===== src/rtl/inst_dispatch.sv =====
// inst_dispatch: pops 160-bit instructions, splits them into ILC/W2C bundles and retires on unit completion.
// Optional watchdog on the WAIT state is built when INST_DISPATCH_WDOG_EN is defined.
module inst_dispatch #(
   parameter int INST_LEN    = 160,
   parameter int CNT_W       = 16,
   parameter int WDOG_CYCLES = 65535
) (
   input  logic                clk,
   input  logic                rst_n,
   input  logic                run,
   input  logic [INST_LEN-1:0] instruct,
   input  logic                inst_empty,
   output logic                inst_req,
   output logic [59:0]         ilc_cmd,
   output logic                ilc_start,
   input  logic                ilc_done,
   output logic [76:0]         w2c_cmd,
   output logic                w2c_start,
   input  logic                w2c_done,
   output logic [CNT_W-1:0]    inst_cnt,
   output logic                all_done,
   output logic                timeout
);
   typedef enum logic [1:0] {IDLE, FETCH, ISSUE, WAIT} state_t;
   state_t state_q, state_d;
   logic [59:0] ilc_cmd_q;
   logic [76:0] w2c_cmd_q;
   logic [CNT_W-1:0] cnt_q, cnt_d;
   logic ilc_pend_q, ilc_pend_d, w2c_pend_q, w2c_pend_d;
   logic timeout_q, timeout_d;
   logic ilc_rem, w2c_rem, wdog_hit;
   assign ilc_rem = ilc_pend_q & ~ilc_done;
   assign w2c_rem = w2c_pend_q & ~w2c_done;
`ifdef INST_DISPATCH_WDOG_EN
   localparam int WW = $clog2(WDOG_CYCLES + 1);
   logic [WW-1:0] wcnt_q, wcnt_d;
   assign wcnt_d   = (state_q == WAIT) ? wcnt_q + 1'b1 : '0;
   assign wdog_hit = (wcnt_q == WW'(WDOG_CYCLES - 1));
   always_ff @(posedge clk or negedge rst_n)
      if (!rst_n) wcnt_q <= '0;
      else        wcnt_q <= wcnt_d;
`else
   logic [31:0] unused_wdog;
   assign unused_wdog = WDOG_CYCLES;
   assign wdog_hit    = 1'b0;
`endif
   generate
      if (INST_LEN > 137) begin : g_spare
         logic unused_bits;
         assign unused_bits = ^instruct[INST_LEN-1:137];
      end
   endgenerate
   always_comb begin
      state_d    = state_q;
      cnt_d      = cnt_q;
      ilc_pend_d = ilc_pend_q;
      w2c_pend_d = w2c_pend_q;
      timeout_d  = timeout_q;
      case (state_q)
         IDLE:  state_d = (run && !inst_empty && !timeout_q) ? FETCH : IDLE;
         FETCH: state_d = ISSUE;
         ISSUE: begin
            ilc_pend_d = 1'b1;
            w2c_pend_d = w2c_cmd_q[0];
            state_d    = WAIT;
         end
         WAIT: begin
            ilc_pend_d = ilc_rem;
            w2c_pend_d = w2c_rem;
            if (!ilc_rem && !w2c_rem) begin
               cnt_d   = cnt_q + 1'b1;
               state_d = (run && !inst_empty) ? FETCH : IDLE;
            end else if (wdog_hit) begin
               timeout_d  = 1'b1;
               ilc_pend_d = 1'b0;
               w2c_pend_d = 1'b0;
               state_d    = IDLE;
            end
         end
         default: state_d = IDLE;
      endcase
   end
   always_ff @(posedge clk or negedge rst_n) begin
      if (!rst_n) begin
         state_q    <= IDLE;
         ilc_cmd_q  <= '0;
         w2c_cmd_q  <= '0;
         cnt_q      <= '0;
         ilc_pend_q <= 1'b0;
         w2c_pend_q <= 1'b0;
         timeout_q  <= 1'b0;
      end else begin
         state_q    <= state_d;
         cnt_q      <= cnt_d;
         ilc_pend_q <= ilc_pend_d;
         w2c_pend_q <= w2c_pend_d;
         timeout_q  <= timeout_d;
         // Capture on the pop edge, before the FIFO head advances
         if (state_q == FETCH) begin
            ilc_cmd_q <= instruct[59:0];
            w2c_cmd_q <= instruct[136:60];
         end
      end
   end
   assign inst_req  = (state_q == FETCH);
   assign ilc_start = (state_q == ISSUE);
   assign w2c_start = ilc_start & w2c_cmd_q[0];
   assign all_done  = (state_q == IDLE) & inst_empty;
   assign ilc_cmd   = ilc_cmd_q;
   assign w2c_cmd   = w2c_cmd_q;
   assign inst_cnt  = cnt_q;
   assign timeout   = timeout_q;
endmodule


===== config.mk =====
export PLATFORM = asap7
export DESIGN_NAME = inst_dispatch
export DESIGN_NICKNAME = d
export VERILOG_FILES = /design/src/rtl/inst_dispatch.sv
export SDC_FILE = /design/constraint.sdc
export NUM_CORES = 1
export LEC_CHECK = 0
export ABC_AREA = 1
export CORE_MARGIN = 0.75
export CORE_UTILIZATION = 59
export CORNER = BC
export CTS_CLUSTER_SIZE = 16
export DETAILED_ROUTE_END_ITERATION = 10
export DONT_BUFFER_PORTS = 1
export PLACE_DENSITY_LB_ADDON = 0.15
export SLEW_MARGIN = 20
export SYNTH_ARGS = -nofsm -noshare
export SYNTH_HDL_FRONTEND = slang
export SYNTH_SLANG_ARGS = --single-unit

===== constraint.sdc =====
# times in ps, capacitances in fF
create_clock -name clk -period 180 [get_ports clk]
set_input_delay 45 -clock clk [delete_from_list [all_inputs] [get_ports clk]]
set_output_delay 45 -clock clk [all_outputs]
set_load 10 [all_outputs]

==> After elaboration in Yosys (flattened, before gate mapping) <==
Index checks and enable logic that the tools add are counted.
{ "totals": {"ff_bits": 157, "in_bits": 166, "output_inout_bits": 158, "wordCells": 30} }
{ "classes": {"add_sub_neg": 1, "n_eq_ne": 4, "mux": 5, "bitwise_logic": 6, "reduce_logical": 8} }
{ "ops": {"columns": ["operator", "n"], "rows": [
  ["adder 16 x 1 -> 16 bit (second input constant)", 1],
  ["case mux 2 bit (4 select lines)", 1],
  ["bitwise AND 1 bit", 4],
  ["== test 2 bit (second input constant)", 2],
  ["case mux 1 bit (2 select lines)", 2],
  ["zero test 1 bit", 3],
  ["== test 2 x 1 -> 1 bit (second input constant)", 1],
  ["logical AND 1 bit", 2],
  ["zero test 2 bit", 1],
  ["2-to-1 mux 2 bit", 1],
  ["inequality test 2 bit (second input constant)", 1],
  ["inverter 1 bit", 2],
  ["AND reduction 2 bit", 1],
  ["nonzero test 2 bit", 1],
  ["2-to-1 mux 1 bit", 1]
]} }

==> Longest topological paths before layout <==
Gate-level depths: netlist of the first run.
{ "logic_depth": {"depth_word": 6, "depth_mapped": 8, "mapped_depth_nobuf": 7} }

==> Worst setup path after synthesis of the first run <==
Ideal clock, no wire load.
{ "synth_timing": {"kind": "reg2reg", "start": "register cnt_q[6], in the netlist inst_cnt[6]", "end": "register cnt_q[7], in the netlist inst_cnt[7]", "setup_time_ps": 14.7, "arrival_ps": 175.0, "t_required_ps": 165.3, "slack_ps": -9.7, "path_stages_with_launch": 6, "path_buffers": 0, "period_less_slack_ps": 189.7, "path_cell_list": "DFFASRHQNx1 -> INVx1 -> NAND2x1 -> NOR2x2 -> NAND2x1 -> XOR2x2"} }
{ "synth_between": {"elab_chain_cells": 1} }
{ "synth_lines": {"columns": ["item", "line_no", "rtl"], "rows": [
  ["start: declaration", "28", "logic [CNT_W-1:0] cnt_q, cnt_d;"],
  ["start signal: assignment", "94", "cnt_q <= cnt_d;"],
  ["adder 16 x 1 -> 16 bit", "71", "cnt_d = cnt_q + 1'b1;"]
]} }
No other way between the ends.
A chain may end at the register's enable or synchronous reset.

==> Worst setup path in the final report of the first run <==
{ "layout_timing": {"start": "register state_q[1]", "end": "register w2c_cmd_q[48], in the netlist w2c_cmd[48]"} }
{ "layout_between": {"elab_chain_cells": 1} }
{ "layout_lines": {"columns": ["item", "line_no", "rtl"], "rows": [
  ["start: declaration", "25", "state_t state_q, state_d;"],
  ["start signal: assignment", "93", "state_q <= state_d;"],
  ["== test 2 x 1 -> 1 bit", "99", "if (state_q == FETCH) begin"],
  ["end signal: assignment", "101", "w2c_cmd_q <= instruct[136:60];"],
  ["end: declaration", "27", "logic [76:0] w2c_cmd_q;"]
]} }
No other way between the ends.

==> results of run 1 <==
[sequential cells by signal (all words and copies together) (netlist names)]
name and flops:
ilc_cmd 60, ilc_pend_q 1, inst_cnt 16, state_q 2
w2c_cmd 77, w2c_pend_q 1
[layout make-up]
class                   count  area, um^2  area share (%)
clock inverters            13        1.11           0.799
multi-input cells         361        35.3            25.4
tie cells                 158        6.91            4.98
repair buffers            220        19.7            14.2
inverters                 166        9.87            7.12
flip-flops and latches    157        59.5            42.9
well taps                  98        2.86            2.06
clock buffers              19        3.51            2.53
[critical path, delay by kind of cell (launching register included)]
kind	cells	cell delay (ps)
buffers and inverters	4	64
flip-flops	1	45
AO/OA/AOI/OAI	1	13
AND/OR/NAND/NOR	1	31
[synthesized netlist by cell type]
cell                     number
INVx1_ASAP7_75t_R           163
NOR2x2_ASAP7_75t_R            4
DFFASRHQNx1_ASAP7_75t_R     157
TIEHIx1_ASAP7_75t_R           1
NAND2x1_ASAP7_75t_R          13
AND3x1_ASAP7_75t_R          139
OAI21x1_ASAP7_75t_R           1
AO31x2_ASAP7_75t_R            1
NOR3x2_ASAP7_75t_R            1
NOR2x1_ASAP7_75t_R           25
AO21x1_ASAP7_75t_R          140
INVx3_ASAP7_75t_R             1
OA21x2_ASAP7_75t_R            2
NOR3x1_ASAP7_75t_R            2
NAND3x1_ASAP7_75t_R           6
TIELOx1_ASAP7_75t_R           1
NAND2x2_ASAP7_75t_R           5
AND2x2_ASAP7_75t_R            4
AO221x1_ASAP7_75t_R           2
NAND3x2_ASAP7_75t_R           2
AOI21x1_ASAP7_75t_R           2
BUFx12f_ASAP7_75t_R           1
BUFx2_ASAP7_75t_R            46
INVx2_ASAP7_75t_R             2
XOR2x1_ASAP7_75t_R            4
XOR2x2_ASAP7_75t_R            7
BUFx6f_ASAP7_75t_R            2
[path summary, 6_finish.rpt]
kind	start	end	slack, ps	cells past startpoint
worst max-delay path	state_q[1]	w2c_cmd[48]	-34	6
worst min register to register	ilc_pend_q	ilc_pend_q	51	2
min in group clk	instruct[35]	ilc_cmd[35]	3	3
max in group asynchronous	rst_n	ilc_cmd[21]	69	3
worst max register to register	state_q[1]	w2c_cmd[48]	-34	6
worst min-delay path	rst_n	w2c_cmd[40]	2	2
[power groups by stage]
stage	registers, uW	logic (uW)	clock network [uW]
floorplan	2340	4140	0
global placement	2360	4390	0
detailed placement	2360	4420	0
CTS	2450	4770	1120
global route	2480	5090	1160
finish	2460	4980	1110
[what timing repair did]
action,CTS,global route
setup buffers,33,17
pin swaps,4,43
cloned,0,2
endpoints found under the hold margin,295,21
hold buffers,140,2
endpoints found under the setup margin,157,145
[cell usage in the layout (no fill, tap or decap), types with 5 or more instances in the layout]
cell and count:
AND3x1_ASAP7_75t_R 139, AO21x1_ASAP7_75t_R 140, BUFx10_ASAP7_75t_R 16, BUFx2_ASAP7_75t_R 143
BUFx3_ASAP7_75t_R 50, BUFx6f_ASAP7_75t_R 22, DFFASRHQNx1_ASAP7_75t_R 157, INVx1_ASAP7_75t_R 10
INVx2_ASAP7_75t_R 137, INVx3_ASAP7_75t_R 23, INVx5_ASAP7_75t_R 6, NAND2x1_ASAP7_75t_R 10
NAND2x2_ASAP7_75t_R 8, NAND3x1_ASAP7_75t_R 5, NOR2x1_ASAP7_75t_R 21, NOR2x2_ASAP7_75t_R 8
TIEHIx1_ASAP7_75t_R 157, XOR2x2_ASAP7_75t_R 7
[metrics by stage]
| stage | setup slack [ps] | utilization (%) | area (um^2) |
|---|---|---|---|
| 6_report | -33.6 | 78.6 | 139 |
| 5_1_grt | -40.6 | 78.6 | 139 |
| 4_1_cts | -35.0 | 76.7 | 135 |
| 3_5_place_dp | 6.79 | 64.8 | 114 |
| 3_3_place_gp | 9.62 | 64.8 | 114 |
| 2_1_floorplan | 3.51 | - | 112 |
[cell families (layout without fill, tap and decap cells)]
kind of cell / after synthesis / count (layout) / synth area share (%)
buffers and inverters: 215 / 418 / 10.7
AOI/OAI and AO/OA: 148 / 148 / 12.7
DFF: 157 / 157 / 56.5
and+or+nand+nor: 201 / 202 / 18.3
xor gates and xnor gates: 11 / 11 / 1.73
other: 2 / 158 / 0.0831
[per-layer routing]
metal	part of all wire [%]	global-route usage, %	vias up
M7	0	0	-
M6	0	0	0
M5	6.3	5.04	0
M4	16	7.26	198
M3	48	26.4	805
M2	29	27.5	4198
M1	-	-	2826
==> run_results.csv, run 1 <==
group,metric,value,unit
setup_path,crit_path_end_kind,"register",
final_layout,num_antenna_cells,0,
pwr,design_power_total,8560,uW
synth,postSynthRegisterBits,157,
timing,period_share,119,%
pwr,power_density,61700,nW/um^2
timing,drv_slew,0,
place,io_buffers,0,
synth,fraction_of_synthesized_cell_area_taken_by_the_top_area_cell_type,56.5,%
timing,period_minus_slack,214,ps
pwr,pwr-share-clk,13.0,%
drt,routed_wire_length_per_instance,2.09,um
place,detailed_placement_hpwl,1540,um
pwr,ir_drop,0.0171,V
cts,clockRootBuffer,"BUFx4_ASAP7_75t_R",
grt,first_pass_grt_wire_length,3820,um
pwr,share_seq_of_total_power,28.8,%
drt,wl_m2,721,um
setup_path,critPathKind,"register to register",
pwr,power.switching_fraction,52.2,%
timing,clock-skew-final,4.54,ps
drt,starting_drc_count_in_detailed_routing,214,
drt,first_pass_iters,4,
timing,final.setup.worst_slack,-33.6,ps
status,outcome,"finished with violations",
synth,synth-seq-area-share,56.5,%
status,failing_checks,"setup timing",
die,floorplan.initialDensity,59.7,%
setup_path,cp_cell_sequence,"BUFx6f, BUFx3, BUFx4f, BUFx16f, AND3x1, AO21x1",
drt,m3_length,1210,um
setup_path,worstPathArrival,260,ps
synth,synth-warning-count,1,
timing,fmax,4680,MHz
synth,distinct_cells_synth,27,
timing,tns,-1417,ps
cts,clk_latency,62,ps
die,die_w,14.9,um
setup_path,path_max_fanout,73,
die,design.die.area,221,um^2
synth,synth_area_leader_cell,"DFFASRHQNx1_ASAP7_75t_R",
cts,tritoncts.num_buffers,17,
worst_hold_path,holdCritPathClass,"input port to asynchronous set/reset pin",
pwr,p_leak,0.0686,uW
timing,slew-limit-headroom,48.9,%
setup_path,worst_path_largest_cell_delay,45,ps
timing,tightest_slew,164,ps
drt,post-route-drc-count,0,
grt,grt_start_max_net_pins,158,
pwr,cell_internal_power,4090,uW
drt,drt-vias-per-instance,6.73,
die,die_y,14.9,um
drt,drt_wl_total,2490,um
final_layout,post_route_cells_drive_above_1_share,40.5,%
timing,timing.final.hold_violations,0,
timing,setup_viol_count_final,73,
die,floorplan.rows,49,
cts,clk_pin_slew,13,ps
grt,globalRouteOverflowTotal,0,
place,inst_count_dp,967,
setup_path,critPathSlowestCell,"DFFASRHQNx1_ASAP7_75t_R",
timing,grt_setup_unrepaired,"yes",
grt,track_usage,13.4,%
final_layout,num-nets-final,1247,
die,core_area,176,um^2
drt,remaining_number_of_nets_flagged_by_the_antenna_check_after_routing,0,
drt,dr_total_vias,8027,
synth,synth.area.top_cells,"DFFASRHQNx1_ASAP7_75t_R, AO21x1_ASAP7_75t_R, AND3x1_ASAP7_75t_R",
drt,dr_wl_m4,405,um
pwr,power.combinational.fraction,58.2,%
cts,numClockSinks,157,
grt,first_global_vias,7509,
setup_path,critPathLaunchType,"register",
pwr,power.switching,4470,uW
synth,synthCells,734,
place,finalWeightedCongestion,0.577,
cts,h_tree_levels,4,
die,io-pin-count,324,
synth,mappedNetlistArea,105,um^2
job,cap_viol_max_count,0,
cts,cts_max_path_buffers,2,
final_layout,fill_cells,731,
synth,avgSynthCellArea,0.143,um^2
cts,tritoncts,"done",
final_layout,final-instance-count-excl-fill,1192,
timing,hold_slack,2.42,ps
setup_path,required_time_of_the_critical_path,226,ps
final_layout,layout-area-overhead-vs-synth,31.8,%
Note: power is estimated with default switching activity, not from simulation.
==> run 2: changes to the inputs <==
--- a/config.mk
+++ b/config.mk
@@ -12,6 +12,7 @@
 export CTS_CLUSTER_SIZE = 16
 export DETAILED_ROUTE_END_ITERATION = 10
 export DONT_BUFFER_PORTS = 1
+export GPL_ROUTABILITY_DRIVEN = 0
 export PLACE_DENSITY_LB_ADDON = 0.15
 export SLEW_MARGIN = 20
 export SYNTH_ARGS = -nofsm -noshare
==> constraint.sdc (replaced) <==
# times in ps, capacitances in fF
create_clock -name clk -period 180 [get_ports clk]
set_input_delay 45 -clock clk [delete_from_list [all_inputs] [get_ports clk]]
set_output_delay 45 -clock clk [all_outputs]
set_load 2 [all_outputs]
==> run_results.csv, run 2 (synthesis gave the netlist of run 1 again) <==
group,metric,value,unit
drt,remaining_number_of_nets_flagged_by_the_antenna_check_after_routing,0,
cts,clk_pin_slew,15,ps
final_layout,finish.instance_area,136,um^2
cts,clk_latency,63,ps
die,design.die.area,221,um^2
setup_path,path_max_fanout,2,
drt,routed_wire_length_per_instance,2.08,um
grt,track_usage,12.8,%
die,die_w,14.9,um
timing,drv_slew,0,
timing,final.setup.worst_slack,-21.9,ps
cts,tritoncts,"done",
drt,first_pass_iters,4,
timing,slew-limit-headroom,58.6,%
setup_path,critPathKind,"register to output pin",
place,io_buffers,0,
job,cap_viol_max_count,0,
timing,period_share,112,%
final_layout,commonest_non_fill_non_tap_cell_in_the_layout,"INVx1_ASAP7_75t_R",
final_layout,post_route_cells_drive_above_1_share,25.7,%
drt,drt_wl_total,2450,um
final_layout,max_reg_flops,77,
setup_path,required_time_of_the_critical_path,135,ps
timing,setup_viol_count_final,20,
cts,h_tree_levels,4,
final_layout,layout-area-overhead-vs-synth,29.2,%
cts,numClockSinks,157,
timing,clock-skew-final,5.23,ps
final_layout,layout.cells.most_common_list,"INVx1_ASAP7_75t_R, DFFASRHQNx1_ASAP7_75t_R, TIEHIx1_ASAP7_75t_R",
drt,drt-vias-per-instance,6.81,
timing,tns,-137,ps
timing,fmax,4950,MHz
grt,globalRouteOverflowTotal,0,
drt,post-route-drc-count,0,
final_layout,num-nets-final,1232,
cts,tritoncts.num_buffers,17,
place,dpl-instance-area,113,um^2
timing,tightest_slew,132,ps
setup_path,worstPathArrival,157,ps
die,floorplan.rows,49,
timing,period_minus_slack,202,ps
die,floorplan.initialDensity,59.7,%
drt,dr_total_vias,8015,
status,outcome,"finished with violations",
drt,starting_drc_count_in_detailed_routing,238,
cts,clockRootBuffer,"BUFx4_ASAP7_75t_R",
grt,first_global_vias,7507,
setup_path,critPathLaunchType,"register",
die,die_y,14.9,um
die,core_area,176,um^2
cts,cts_max_path_buffers,2,
worst_hold_path,holdCritPathClass,"input port to register",
final_layout,num_antenna_cells,0,
grt,grt_start_max_net_pins,158,
timing,grt_setup_unrepaired,"yes",
die,io-pin-count,324,
pwr,p_leak,0.0654,uW
setup_path,crit_path_end_kind,"output pin",
pwr,power_density,49600,nW/um^2
timing,timing.final.hold_violations,0,
pwr,ir_drop,0.0135,V
place,detailed_placement_hpwl,1560,um
grt,first_pass_grt_wire_length,3680,um
setup_path,register_to_register_setup_slack,-8,ps
status,failing_checks,"setup timing",
==> run 2: final cells by class <==
class / instances / area (um^2)
Timing Repair Buffer: 206 / 19.4
Tap cell: 98 / 2.86
Tie cell: 158 / 6.91
Inverter: 166 / 7.38
Sequential cell: 157 / 59.5
Fill cell: 781 / 40.5
Clock inverter: 12 / 1.05
Clock buffer: 20 / 3.85
Multi-Input combinational cell: 360 / 35.0
==> run 2: stage by stage <==
stage | total power, uW | utilization, % | cells | worst slack (ps) | hold slack (ps)
2_1_floorplan | 4760 | - | 890 | 16.4 | 28.1
3_3_place_gp | 4960 | 64.3 | 955 | 4.76 | 36.1
3_5_place_dp | 5010 | 64.3 | 955 | 2.62 | 36.0
4_1_cts | 6440 | 74.7 | 1154 | -23.2 | 1.65
5_1_grt | 6930 | 77.1 | 1177 | -25.8 | 0.0573
6_report | 6740 | 77.1 | 1177 | -21.9 | 3.32
==> run 2: power breakdown <==
group	leakage [uW]	internal [uW]	total (uW)	switching, uW
Combinational	0.0431	1380	3250	1870
Clock	0.00441	633	1160	531
Sequential	0.0179	2130	2320	197
==> run 2: worst paths after layout <==
check,startpoint,endpoint,depth (start not counted)
max reg2reg,state_q[0],inst_cnt[11],8
min in group asynchronous,rst_n,w2c_cmd[35],3
max in group asynchronous,rst_n,inst_cnt[14],4
min reg2reg,ilc_pend_q,ilc_pend_q,2
min,instruct[1],ilc_cmd[1],3
max,state_q[0],ilc_start,4
==> run 2: routing by layer <==
metal,GRT usage (%),up-vias,routed length [um]
M1,-,2795,-
M2,26.4,4148,702
M3,25.5,879,1200
M4,6.44,193,412
M5,4.86,0,139
M6,0,0,0
M7,0,-,0
==> run 2: timing repair <==
item	4_1_cts	5_1_grt
setup buffers	26	16
cloned	2	8
hold buffers	140	3
pin swaps	33	21
endpoints found under the hold margin	295	18
setup endpoints to repair	18	133
==> run 2: worst max-delay path, stage by stage, from the launching register on <==
cell and delay, ps:
DFFASRHQNx1_ASAP7_75t_R 48, INVx2_ASAP7_75t_R 11, BUFx6f_ASAP7_75t_R 13, BUFx6f_ASAP7_75t_R 12, NOR2x2_ASAP7_75t_R 9
